--- config.mk ---
export PLATFORM = asap7
export DESIGN_NAME = weight_fetch_sequencer
export DESIGN_NICKNAME = d
export VERILOG_FILES = /design/src/rtl/weight_fetch_sequencer.sv
export SDC_FILE = /design/constraint.sdc
export NUM_CORES = 1
export LEC_CHECK = 0
export BUFFER_PORTS_ARGS = -buffer_cell BUFx2_ASAP7_75t_R
export CAP_MARGIN = 20
export CORE_UTILIZATION = 47
export CORNER = TC
export CTS_BUF_LIST = BUFx4_ASAP7_75t_R BUFx8_ASAP7_75t_R
export DETAILED_ROUTE_END_ITERATION = 7
export GPL_TIMING_DRIVEN = 1
export PLACE_DENSITY_LB_ADDON = 0.15
export SYNTH_ARGS = -nofsm -noshare
export SYNTH_HDL_FRONTEND = slang
export SYNTH_SLANG_ARGS = --single-unit
--- constraint.sdc ---
# times in ps, capacitances in fF
create_clock -name clk -period 463 [get_ports clk]
set_input_delay 69.45 -clock clk [delete_from_list [all_inputs] [get_ports clk]]
set_output_delay 69.45 -clock clk [all_outputs]
set_load 0.5 [all_outputs]
--- src/rtl/weight_fetch_sequencer.sv ---
// Weight-fetch request sequencer: walks every (id, od-pair) of a layer with a valid/ready handshake.
// Define WSEQ_OD_OUTER_EN to swap the walk order to od outer, id inner.
module weight_fetch_sequencer #(
    parameter int unsigned OD_W = 8,
    parameter int unsigned ID_W = 4
) (
    input  logic            clk,
    input  logic            reset,
    input  logic            start_i,
    input  logic [OD_W-1:0] total_od_i,
    input  logic [ID_W-1:0] total_id_i,
    input  logic            ready_i,
    output logic [OD_W-1:0] weight_od1_o,
    output logic [ID_W-1:0] weight_id_o,
    output logic            weight_main_valid_o,
    output logic            od2_valid_o,
    output logic            busy_o,
    output logic            done_o
);

    typedef enum logic [1:0] {StIdle, StRun, StDrain, StDone} state_e;

    state_e          state_q;
    logic [OD_W-1:0] tot_od_q, od_q;
    logic [ID_W-1:0] tot_id_q, id_q;
    logic            valid_q, od2_valid_q, busy_q, done_q;

    logic [OD_W:0]   od_plus2;
    logic [ID_W:0]   id_plus1;
    logic            od_last, id_last;
    logic [OD_W-1:0] od_nxt;
    logic [ID_W-1:0] id_nxt;
    logic            seq_end, od2_nxt;

    // One extra bit so od+2 never wraps before the compare against the total.
    assign od_plus2 = {1'b0, od_q} + (OD_W+1)'(2);
    assign id_plus1 = {1'b0, id_q} + (ID_W+1)'(1);
    assign od_last  = od_plus2 >= {1'b0, tot_od_q};
    assign id_last  = id_plus1 == {1'b0, tot_id_q};

    always_comb begin
        od_nxt  = od_q;
        id_nxt  = id_q;
        seq_end = 1'b0;
`ifdef WSEQ_OD_OUTER_EN
        if (id_last) begin
            id_nxt  = '0;
            seq_end = od_last;
            if (!od_last) od_nxt = od_plus2[OD_W-1:0];
        end else begin
            id_nxt = id_plus1[ID_W-1:0];
        end
`else
        if (od_last) begin
            od_nxt  = '0;
            id_nxt  = id_plus1[ID_W-1:0];
            seq_end = id_last;
        end else begin
            od_nxt = od_plus2[OD_W-1:0];
        end
`endif
        od2_nxt = (({1'b0, od_nxt} + (OD_W+1)'(1)) < {1'b0, tot_od_q}) && !seq_end;
    end

    always_ff @(posedge clk or negedge reset) begin
        if (!reset) begin
            state_q     <= StIdle;
            tot_od_q    <= '0;
            tot_id_q    <= '0;
            od_q        <= '0;
            id_q        <= '0;
            valid_q     <= 1'b0;
            od2_valid_q <= 1'b0;
            busy_q      <= 1'b0;
            done_q      <= 1'b0;
        end else begin
            case (state_q)
                StIdle: begin
                    if (start_i) begin
                        tot_od_q <= total_od_i;
                        tot_id_q <= total_id_i;
                        od_q     <= '0;
                        id_q     <= '0;
                        busy_q   <= 1'b1;
                        if (total_od_i == '0 || total_id_i == '0) begin
                            state_q <= StDone;
                            done_q  <= 1'b1;
                        end else begin
                            state_q     <= StRun;
                            valid_q     <= 1'b1;
                            od2_valid_q <= total_od_i > OD_W'(1);
                        end
                    end
                end
                StRun: begin
                    if (ready_i) begin
                        od_q        <= od_nxt;
                        id_q        <= id_nxt;
                        od2_valid_q <= od2_nxt;
                        if (seq_end) begin
                            state_q <= StDrain;
                            valid_q <= 1'b0;
                        end
                    end
                end
                StDrain: begin
                    state_q <= StDone;
                    done_q  <= 1'b1;
                end
                StDone: begin
                    state_q <= StIdle;
                    done_q  <= 1'b0;
                    busy_q  <= 1'b0;
                end
                default: state_q <= StIdle;
            endcase
        end
    end

    assign weight_od1_o        = od_q;
    assign weight_id_o         = id_q;
    assign weight_main_valid_o = valid_q;
    assign od2_valid_o         = od2_valid_q;
    assign busy_o              = busy_q;
    assign done_o              = done_q;

endmodule

After elaboration in Yosys (flattened, before gate mapping)
Index checks and enable logic that the tools add are counted.

Divide/modulo/power cells: 0. Multiplexer cells: 28. Multipliers: 0. Order comparisons: 3. Equal/unequal tests: 10. Add/subtract/negate cells: 3. Bitwise logic cells: 0. Shift-type cells: 0. Reduce and logical (&&, ||, !) cells: 17.

Operators by type and width (count): 2-to-1 mux 8 bit (3); case mux 8 bit (2 select lines) (1); 2-to-1 mux 4 bit (3); inequality test 2 bit, second input constant (6); 2-to-1 mux 1 bit (11); adder 8 x 1 -> 9 bit, second input constant (1); adder 8 x 2 -> 9 bit, second input constant (1); greater-or-equal comparator 9 x 8 -> 1 bit (1); < comparator 9 x 8 -> 1 bit (1); AND reduction 3 bit (3); greater-than comparator 8 x 1 -> 1 bit, second input constant (1); logical NOT 8 bit (1); 2-to-1 mux 2 bit (4); case mux 2 bit (4 select lines) (1); case mux 4 bit (2 select lines) (1); AND reduction 4 bit (2); case mux 1 bit (2 select lines) (3); adder 4 x 1 -> 5 bit, second input constant (1); equality test 5 x 4 -> 1 bit (1); AND reduction 5 bit (1); equality test 2 bit, second input constant (2); logical NOT 4 bit (1); AND reduction 2 bit (2); nonzero test 2 bit (2); other kinds (7) (7).

Memories: 0. Input bits: 16. Memory bits (read-only): 0. Output and inout bits: 16. Word-level logic and storage cells: 70. Latch bits: 0. Memory bits (writable): 0. Register bits after elaboration: 30.

Depth between registers and ports, before layout
Gate-level depths: netlist of run 1.

Depth after elaboration: 8. Mapped depth: 12. Mapped depth without buffers: 10.

Least setup slack after synthesis of run 1
Ideal clock, no wire load.

Path type: flip-flop to flip-flop. Start: register od_q[3], in the netlist weight_od1_o[3]. End: register od2_valid_q, in the netlist od2_valid_o. Period minus slack after synthesis: 418.0 ps. Arrival time: 409.6 ps. Path buffers: 2. Stages on the path, launching flop included: 12. Setup time: 8.3 ps. Required time: 454.7 ps. Path slack: 45.0 ps. Path through: DFFASRHQNx1 -> OR5x1 -> BUFx6f -> XNOR2x1 -> AO22x2 -> AOI21x1 -> OA21x2 -> BUFx2 -> AND2x2 -> AO221x1 -> OR5x1 -> OA21x2.

Longest elaborated chain between the ends: 8. Elaborated cells between the ends (all ways): 10. Classes of those cells: add/sub: 2; order compare: 2; mux: 4; reduce/logical: 2.

RTL lines: start, declared (RTL line 24) `logic [OD_W-1:0] tot_od_q, od_q;`; start signal, assigned (RTL line 97) `od_q <= od_nxt;`; adder 8 x 2 -> 9 bit (*) (RTL line 36) `assign od_plus2 = {1'b0, od_q} + (OD_W+1)'(2);`; greater-or-equal comparator 9 x 8 -> 1 bit (RTL line 38) `assign od_last = od_plus2 >= {1'b0, tot_od_q};`; 2-to-1 mux 8 bit (RTL line 54) `if (od_last) begin`; adder 8 x 1 -> 9 bit (RTL line 62) `od2_nxt = (({1'b0, od_nxt} + (OD_W+1)'(1)) < {1'b0, tot_od_q}) && !seq_end;`; < comparator 9 x 8 -> 1 bit (RTL line 62); logical AND 1 bit (*) (RTL line 62); 2-to-1 mux 1 bit (*) (RTL line 96) `if (ready_i) begin`; case mux 1 bit (2 select lines) (*) (RTL line 77) `case (state_q)`; end signal, assigned (RTL line 91) `od2_valid_q <= total_od_i > OD_W'(1);`; end signal, assigned (RTL line 99) `od2_valid_q <= od2_nxt;`; end, declared (RTL line 26) `logic valid_q, od2_valid_q, busy_q, done_q;`.

Mark *: on every way between the ends. The rest lies on a longest branch, timed or not. The select of a mux whose other input is x is not followed. A chain may end at the register's enable or synchronous reset.

Final worst setup path of run 1
Same ends and word-level chain as after synthesis.

==> impl_metrics.toml, run 1 <==
[run_status]
outcome = "complete, no violations"

[logic_synthesis]
synth_flop_cell = "DFFASRHQNx1_ASAP7_75t_R"
syn_area_per_cell_um2 = 0.134
yosys.cell_types.count = 34
synthMostInstantiatedCell = "DFFASRHQNx1_ASAP7_75t_R"
synth.area.top_cells = "DFFASRHQNx1_ASAP7_75t_R 35%, AO21x1_ASAP7_75t_R 7.9%, NOR2x1_ASAP7_75t_R 5.2%"
synth-seq-cells = 30
synth_sequential_area_ratio = 0.353
area_leader_netlist = "DFFASRHQNx1_ASAP7_75t_R"
fraction_of_synthesis_flops_using_an_asynchronous_set_or_reset_pin = 1.00
syn_inst = 241
synthesis.area_um2 = 32.2
most_numerous_cell_types_in_the_synthesized_netlist = "30 x DFFASRHQNx1_ASAP7_75t_R, 29 x AO21x1_ASAP7_75t_R, 29 x INVx1_ASAP7_75t_R"
yosys_warnings = 1
post-synth-top-area-fraction = 0.353

[pwr]
comb_power_share = 0.360
power.leakage_nw = 30.3
worst_ir_drop_vdd_v = 0.00148
powerDensity_nw_per_um2 = 5300
power.share.switching = 0.350
share_clk_of_total_power = 0.285
post_layout_power_uw = 200
seqPwrFrac = 0.355
intPower_uw = 130
power.net_switching_uw = 69.9

[route]
first_iter_violations = 32
avgRoutedWirePerCell_um = 1.74
route.final.wire_length_um = 627
drt.antenna.violating_nets = 0
first_pass_iters = 2
post_drt_via_cell_ratio = 6.65
via_count = 2400
drc = 0

[sta]
timing_worst_slew_pin_value_ps = 131
finalClockSkew_ps = 3.31
maxSlewViolCount = 0
timing.fmax_mhz = 2240
report.final.setup_viol = 0
final_critical_path_setup_slack_ps = 16.5
slew_headroom = 0.591
fin_tns_setup_ps = 0
finalCritPeriodShare = 0.964
finalCriticalPeriod_ps = 446
unrepaired_setup_endpoints_after_global_routing = "false"
count_of_final_hold_check_violations = 0

[clock_network]
clk_root_buffer_cell = "BUFx4_ASAP7_75t_R"
htree_levels = 2
clock_path_buffers = 2
clock_latency_ps = 54
number_of_clock_sinks = 30
cts_tree = "done"
post-cts-setup-buffer-count = 0
cts-buffers-inserted = 5
postCtsHoldBufs = 0
clock_transition_at_the_registers_of_the_reported_paths_ps = 21
post_cts_resized = 0

[grt]
global_route_total_overflow = 0
grtUsageTotal = 0.0730
grt_start_max_net_pins = 31
grt_first_pass_wirelength_um = 1010
first_global_vias = 2212

[worst_hold_path]
worstHoldStart = "total_id_i[0]"
hold_critical_path_endpoint = "tot_id_q[0]"
timing.hold.worst_path_depth = 2
worst_min_delay_path_class = "input pin to flop"

[floorplan]
die_w_um = 10.3
initial_core_util = 0.485
io_pins = 32
design.die.area_um2 = 106
die_h_um = 10.3
placement_rows = 30
placeableCoreArea_um2 = 66.5

[worst_setup_path]
path_class = "flop to flop"
critical_path.startpoint_type = "flop"
critical_path_cell_sequence = "OR5x1 -> XNOR2x2 -> AOI211x1 -> AND2x2 -> NAND3x1 -> AND5x1 -> NAND3x1 -> OA31x2 -> OR5x1 -> OA21x2"
rr_startpoint = "weight_od1_o[3]"
crit_path_max_fanout = 7
reg2regPathDepth = 10
worstSetupEndpointType = "flop"
r2r_slack_ps = 17
worst_reg2reg_path_endpoint = "od2_valid_o"
max_incr_delay_on_cp_ps = 83
worst-path-buf-inv = 0
critical_path.slowest_cell = "OR5x1_ASAP7_75t_R"
critical_path_required_ps = 514
critical-path-top-delay-family = "simple AND/OR/NAND/NOR gates"
critPathArrivalTime_ps = 497

[run]
max_cap_viol_count = 0

[finish]
sequential_cell_area_um2 = 11.4
syn2layout_area_growth_pct = 17.0
multiInputGateArea_um2 = 18.4
antenna_cells_inserted = 0
number_of_fillers_in_the_final_layout = 365
fin_nets = 316
final_layout_size_suffix_gt1_frac = 0.306
final_cells = 361

[place]
detailedPlacementHpwl_um = 486
port-buffer-count = 31
place_ws_ps = 22.7
globalplace.congestion = 0.564
placed_cells_incl_taps = 353
## area by class of cell
class	count	area share
Clock buffer	6	0.0182
Clock inverter	2	0.00387
Sequential cell	30	0.302
Tie cell	30	0.0348
Multi-Input combinational cell	167	0.488
Tap cell	60	0.0464
Inverter	29	0.0336
Timing Repair Buffer	37	0.0739
## per-stage QoR
step | hold WS (ps) | area [um2] | utilization
floorplan | 48.3 | 33.5 | -
global placement | 67.1 | 36.9 | 0.555
detailed placement | 68.0 | 36.9 | 0.555
CTS | 34.4 | 37.7 | 0.567
global route | 32.9 | 37.7 | 0.567
finish | 34.9 | 37.7 | 0.567
## cells in the final DEF (no fill, tap or decap), types with 2 or more instances in the layout
master,instances
NOR2x1_ASAP7_75t_R,19
XNOR2x1_ASAP7_75t_R,3
NAND3x1_ASAP7_75t_R,3
XNOR2x2_ASAP7_75t_R,10
AO22x1_ASAP7_75t_R,6
AO32x1_ASAP7_75t_R,4
OR2x2_ASAP7_75t_R,3
OA22x2_ASAP7_75t_R,3
BUFx2_ASAP7_75t_R,31
AND4x1_ASAP7_75t_R,5
OR5x1_ASAP7_75t_R,2
AND2x2_ASAP7_75t_R,9
OAI21x1_ASAP7_75t_R,6
OA21x2_ASAP7_75t_R,9
AND3x1_ASAP7_75t_R,6
OA31x2_ASAP7_75t_R,2
DFFASRHQNx1_ASAP7_75t_R,30
AO21x1_ASAP7_75t_R,29
BUFx3_ASAP7_75t_R,6
OA211x2_ASAP7_75t_R,9
INVx1_ASAP7_75t_R,29
BUFx4_ASAP7_75t_R,5
AO221x1_ASAP7_75t_R,3
TIEHIx1_ASAP7_75t_R,30
AOI21x1_ASAP7_75t_R,7
AOI211x1_ASAP7_75t_R,2
NAND2x1_ASAP7_75t_R,6
OR3x1_ASAP7_75t_R,5
OR4x1_ASAP7_75t_R,10
## power by group through the flow
| stage | clock network [mW] | registers, mW | logic (mW) |
|---|---|---|---|
| global route | 0.0602 | 0.0713 | 0.0754 |
| floorplan | 0 | 0.0710 | 0.0584 |
| global placement | 0 | 0.0727 | 0.0717 |
| CTS | 0.0581 | 0.0710 | 0.0719 |
| finish | 0.0569 | 0.0709 | 0.0720 |
| detailed placement | 0 | 0.0728 | 0.0717 |
## flip-flops by register name (all words and copies together), names as in the netlist
name and count:
od2_valid_o 1, weight_id_o 4, tot_id_q 4, state_q 2, done_o 1, tot_od_q 8, busy_o 1, weight_od1_o 8
weight_main_valid_o 1
## metal layers
| metal | up-vias | routed length (um) | GRT usage |
|---|---|---|---|
| M5 | 0 | 16 | 0.0202 |
| M6 | 0 | 0 | 0 |
| M3 | 115 | 299 | 0.142 |
| M2 | 1329 | 264 | 0.171 |
| M4 | 17 | 46 | 0.0243 |
| M7 | - | 0 | 0 |
| M1 | 939 | - | - |
## worst max-delay path by stage
stage,start,to,slack [ps],cells after the start
2_1_floorplan,weight_od1_o[3],od2_valid_o,45,11
3_3_place_gp,weight_od1_o[3],od2_valid_o,28,10
3_5_place_dp,weight_od1_o[3],od2_valid_o,23,10
6_report,weight_od1_o[3],od2_valid_o,17,10
5_1_grt,weight_od1_o[3],od2_valid_o,9,10
4_1_cts,weight_od1_o[3],od2_valid_o,20,10
## cell families (layout without fill, tap and decap cells)
family | after synthesis | count (layout) | synth area share
compound gates | 83 | 83 | 0.291
xor+xnor | 14 | 14 | 0.0710
buf+inv | 43 | 74 | 0.0755
flops | 30 | 30 | 0.353
other cells | 1 | 30 | 0.00136
simple gates | 70 | 70 | 0.209
Power figures use the tool's default switching activity.
==> inputs of run 2 (changes only) <==
==> constraint.sdc (replaced) <==
# times in ps, capacitances in fF
create_clock -name clk -period 480 [get_ports clk]
set_input_delay 72 -clock clk [delete_from_list [all_inputs] [get_ports clk]]
set_output_delay 72 -clock clk [all_outputs]
set_load 0.5 [all_outputs]
==> run 2 against run 1 <==
Compared with the run above: first-iteration DRC count increased by 50%; clock skew increased by 0.085 ps; non-clock buffer count decreased by 2; flip-flop and latch count unchanged; worst setup slack improved by 18 ps; combinational power decreased by 3.3%; power decreased by 5.3%; critical path type unchanged; critical endpoint unchanged; largest cell class unchanged.
==> impl_metrics.toml, run 2 (synthesis gave the netlist of run 1 again) <==
[sta]
slew_headroom = 0.578
count_of_final_hold_check_violations = 0
fin_tns_setup_ps = 0
finalCriticalPeriod_ps = 446
timing_worst_slew_pin_value_ps = 135
timing.fmax_mhz = 2240
maxSlewViolCount = 0
unrepaired_setup_endpoints_after_global_routing = "false"
report.final.setup_viol = 0
finalClockSkew_ps = 3.39
finalCritPeriodShare = 0.929

[clock_network]
cts_tree = "done"
post_cts_resized = 0
htree_levels = 2
clk_root_buffer_cell = "BUFx4_ASAP7_75t_R"
clock_transition_at_the_registers_of_the_reported_paths_ps = 23
postCtsHoldBufs = 0
clock_latency_ps = 55
clock_path_buffers = 2
number_of_clock_sinks = 30
cts-buffers-inserted = 5
post-cts-setup-buffer-count = 0

[grt]
first_global_vias = 2167
grt_first_pass_wirelength_um = 1010
global_route.usage.m4 = 0.0251
use_m2 = 0.175
globalRoutem3Util = 0.139
global_route_total_overflow = 0
grtUsageTotal = 0.0734
top_usage_layer = "M2"
grt_start_max_net_pins = 31

[worst_setup_path]
worstSetupEndpointType = "flop"
path_class = "flop to flop"
critical_path_required_ps = 530
critPathArrivalTime_ps = 496
crit_path_max_fanout = 7
critical_path.startpoint_type = "flop"

[finish]
syn2layout_area_growth_pct = 16.2
final_layout_size_suffix_gt1_frac = 0.301
fin_nets = 314
number_of_fillers_in_the_final_layout = 388
mostFrequentLayoutCells = "31 x BUFx2_ASAP7_75t_R, 30 x DFFASRHQNx1_ASAP7_75t_R, 30 x TIEHIx1_ASAP7_75t_R"
layout.cells.most_common = "BUFx2_ASAP7_75t_R"
antenna_cells_inserted = 0
core_utilization_of_the_finished_layout = 0.563

[place]
detailedPlacementHpwl_um = 479
port-buffer-count = 31
globalplace.congestion = 0.577

[route]
drt.antenna.violating_nets = 0
first_pass_iters = 2
route.final.wire_length_um = 629
post_drt_via_cell_ratio = 6.83
first_iter_violations = 48
drc = 0
via_count = 2451
avgRoutedWirePerCell_um = 1.75

[floorplan]
die_w_um = 10.3
io_pins = 32
placement_rows = 30
initial_core_util = 0.485
placeableCoreArea_um2 = 66.5
die_h_um = 10.3
design.die.area_um2 = 106

[pwr]
worst_ir_drop_vdd_v = 0.00135
post_layout_power_uw = 189
powerDensity_nw_per_um2 = 5050
power.leakage_nw = 29.8

[run]
max_cap_viol_count = 0

[run_status]
outcome = "complete, no violations"

[worst_hold_path]
worst_min_delay_path_class = "input pin to flop"
## run 2: per-stage QoR
stage / setup WS, ps / hold WS [ps] / std cells / area (um2)
final: 34.2 / 36.2 / 359 / 37.5
after global routing: 29.0 / 33.9 / 359 / 37.5
after CTS: 38.2 / 35.9 / 359 / 37.5
after detailed placement: 42.3 / 69.6 / 351 / 36.7
after global placement: 45.1 / 66.9 / 351 / 36.7
after floorplan: 62.0 / 50.8 / 270 / 33.5
## run 2: worst max-delay path: stages, from the launching register on
cell	delay [ps]
DFFASRHQNx1_ASAP7_75t_R	84
OR5x1_ASAP7_75t_R	83
XNOR2x2_ASAP7_75t_R	44
AOI211x1_ASAP7_75t_R	29
AND2x2_ASAP7_75t_R	32
NAND3x1_ASAP7_75t_R	16
AND5x1_ASAP7_75t_R	47
NAND3x1_ASAP7_75t_R	12
OA31x2_ASAP7_75t_R	28
OR5x1_ASAP7_75t_R	38
OA21x2_ASAP7_75t_R	25
## run 2: cell type report
cell class	count	area [um2]	area share
Clock buffer	5	0.510	0.0136
Inverter	29	1.27	0.0339
Tap cell	60	1.75	0.0467
Sequential cell	30	11.4	0.304
Tie cell	30	1.31	0.0350
Timing Repair Buffer	35	2.61	0.0697
Multi-Input combinational cell	167	18.4	0.491
Clock inverter	3	0.248	0.00662
## run 2: path summary, 6_finish.rpt
kind,slack (ps),startpoint,endpoint,cells after the start
max in group asynchronous,414,reset,weight_od1_o[6],1
hold / removal,36,total_od_i[4],tot_od_q[4],2
min in group asynchronous,37,reset,weight_id_o[0],1
setup / recovery,34,weight_od1_o[3],od2_valid_o,10
setup reg to reg,34,weight_od1_o[3],od2_valid_o,10
hold reg to reg,68,weight_main_valid_o,weight_main_valid_o,3
## run 2: per-layer routing
layer	routed length [um]	vias up	part of all wire
M5	15	0	0.024
M2	257	1380	0.41
M1	-	932	-
M4	49	17	0.078
M6	0	0	0
M3	307	122	0.49
M7	0	-	0
## run 2: where the power goes
part,internal [mW],leakage [nW],switching (mW)
clock network,0.0216,0.878,0.0295
registers,0.0621,5.34,0.00625
logic,0.0359,23.6,0.0337
==> inputs of run 3 (changes only) <==
==> constraint.sdc (replaced) <==
# times in ps, capacitances in fF
create_clock -name clk -period 510 [get_ports clk]
set_input_delay 76.5 -clock clk [delete_from_list [all_inputs] [get_ports clk]]
set_output_delay 76.5 -clock clk [all_outputs]
set_load 0.5 [all_outputs]
==> run 3 against run 2 <==
Compared with the run above: cell count shrank 0.28%; hold slack better by 4.6 ps; critical endpoint unchanged; sequential share of layout area stayed put; highest routed layer unchanged; clock power is 4.3% higher; largest cell class unchanged; wire length decreased by 1.7%; core utilization is the same.
==> impl_metrics.toml, run 3 (synthesis gave the netlist of run 1 again) <==
[clock_network]
postCtsHoldBufs = 0
clock_path_buffers = 2
htree_levels = 2
clock_latency_ps = 55
cts_tree = "done"
post-cts-setup-buffer-count = 0
clock_transition_at_the_registers_of_the_reported_paths_ps = 20
cts-buffers-inserted = 5
number_of_clock_sinks = 30
clk_root_buffer_cell = "BUFx4_ASAP7_75t_R"
post_cts_resized = 0

[worst_setup_path]
path_class = "flop to flop"
worst-path-buf-inv = 0
critical_path.startpoint_type = "flop"
reg2regPathDepth = 9
worst_reg2reg_path_endpoint = "od2_valid_o"
r2r_slack_ps = 61
max_incr_delay_on_cp_ps = 83
rr_startpoint = "weight_od1_o[3]"
critical_path_required_ps = 561
critical_path.slowest_cell = "DFFASRHQNx1_ASAP7_75t_R"
worstSetupEndpointType = "flop"
critical_path_cell_sequence = "OR5x1 -> XNOR2x1 -> AO22x2 -> AOI21x1 -> OAI21x1 -> OR4x1 -> XNOR2x1 -> OR5x1 -> OA21x2"
critical-path-top-delay-family = "simple AND/OR/NAND/NOR gates"
critPathArrivalTime_ps = 500
crit_path_max_fanout = 9

[route]
avgRoutedWirePerCell_um = 1.73
drt.antenna.violating_nets = 0
post_drt_via_cell_ratio = 6.85
first_iter_violations = 33
drc = 0
via_count = 2452
route.final.wire_length_um = 618
first_pass_iters = 4

[sta]
finalCritPeriodShare = 0.881
unrepaired_setup_endpoints_after_global_routing = "false"
fin_tns_setup_ps = 0
slew_headroom = 0.588
count_of_final_hold_check_violations = 0
finalCriticalPeriod_ps = 449
report.final.setup_viol = 0
finalClockSkew_ps = 3.64
maxSlewViolCount = 0
timing_worst_slew_pin_value_ps = 132
timing.fmax_mhz = 2230

[pwr]
worst_ir_drop_vdd_v = 0.00129
seqPwrFrac = 0.354
power.share.switching = 0.344
post_layout_power_uw = 183
power.leakage_nw = 29.7
comb_power_share = 0.354
share_clk_of_total_power = 0.292
powerDensity_nw_per_um2 = 4890
intPower_uw = 120
power.net_switching_uw = 63.1

[floorplan]
die_w_um = 10.3
design.die.area_um2 = 106
io_pins = 32
die_h_um = 10.3
initial_core_util = 0.485
placeableCoreArea_um2 = 66.5
placement_rows = 30

[finish]
mostFrequentLayoutCells = "31 x BUFx2_ASAP7_75t_R, 30 x DFFASRHQNx1_ASAP7_75t_R, 30 x TIEHIx1_ASAP7_75t_R"
antenna_cells_inserted = 0
layout.cells.most_common = "BUFx2_ASAP7_75t_R"
syn2layout_area_growth_pct = 16.2
final_layout_size_suffix_gt1_frac = 0.299
fin_nets = 313

[grt]
global_route_total_overflow = 0
grt_first_pass_wirelength_um = 1020
grtUsageTotal = 0.0732
first_global_vias = 2213
grt_start_max_net_pins = 31

[run]
max_cap_viol_count = 0

[place]
globalplace.congestion = 0.610
port-buffer-count = 31
detailedPlacementHpwl_um = 469

[worst_hold_path]
worst_min_delay_path_class = "input pin to asynchronous set/reset pin"

[run_status]
outcome = "complete, no violations"
run 3: changes by cell type in the layout (fill, tap and decap cells not counted), sizes merged:
cell	before	now
BUF	40	41
INV	32	30
run 3: worst max-delay path by stage:
stage | startpoint | end | slack (ps) | cells past startpoint
6_report | weight_od1_o[3] | od2_valid_o | 61 | 9
5_1_grt | weight_od1_o[3] | od2_valid_o | 48 | 9
4_1_cts | weight_od1_o[3] | od2_valid_o | 62 | 9
3_5_place_dp | weight_od1_o[3] | od2_valid_o | 63 | 9
3_3_place_gp | weight_od1_o[3] | od2_valid_o | 66 | 9
2_1_floorplan | weight_od1_o[3] | od2_valid_o | 92 | 11
run 3: routing by layer:
metal	wire length (um)	up-vias	global-route usage
M1	-	933	-
M2	265	1372	0.182
M3	283	130	0.130
M4	53	17	0.0254
M5	16	0	0.0222
M6	0	0	0
M7	0	-	0
run 3: layout make-up:
type	instances	area, um2
sequential	30	11.4
clock buffer	7	0.787
clock inverter	1	0.0583
fill	392	29.0
tap	60	1.75
multi-input combinational	167	18.4
inverter	29	1.27
tie	30	1.31
timing repair buffer	34	2.52
run 3: per-stage QoR:
| stage | std cells | setup slack, ps | instance area (um2) | util | hold WS [ps] |
|---|---|---|---|---|---|
| after global routing | 358 | 48.0 | 37.5 | 0.563 | 39.8 |
| after global placement | 350 | 65.9 | 36.6 | 0.551 | 67.2 |
| after CTS | 358 | 61.7 | 37.5 | 0.563 | 41.5 |
| after detailed placement | 350 | 63.2 | 36.6 | 0.551 | 68.1 |
| after floorplan | 270 | 92.0 | 33.5 | - | 55.3 |
| final | 358 | 60.8 | 37.5 | 0.563 | 40.8 |
run 3: power groups by stage:
| stage | combinational, mW | sequential [mW] | clock (mW) |
|---|---|---|---|
| global placement | 0.0645 | 0.0663 | 0 |
| CTS | 0.0646 | 0.0648 | 0.0537 |
| global route | 0.0680 | 0.0652 | 0.0559 |
| floorplan | 0.0530 | 0.0645 | 0 |
| detailed placement | 0.0644 | 0.0665 | 0 |
| finish | 0.0649 | 0.0648 | 0.0534 |
run 3: worst register-to-register path, stage by stage (launching register included):
cell	delay [ps]
DFFASRHQNx1_ASAP7_75t_R	83
OR5x1_ASAP7_75t_R	83
XNOR2x1_ASAP7_75t_R	48
AO22x2_ASAP7_75t_R	40
AOI21x1_ASAP7_75t_R	21
OAI21x1_ASAP7_75t_R	32
OR4x1_ASAP7_75t_R	50
XNOR2x1_ASAP7_75t_R	23
OR5x1_ASAP7_75t_R	44
OA21x2_ASAP7_75t_R	24
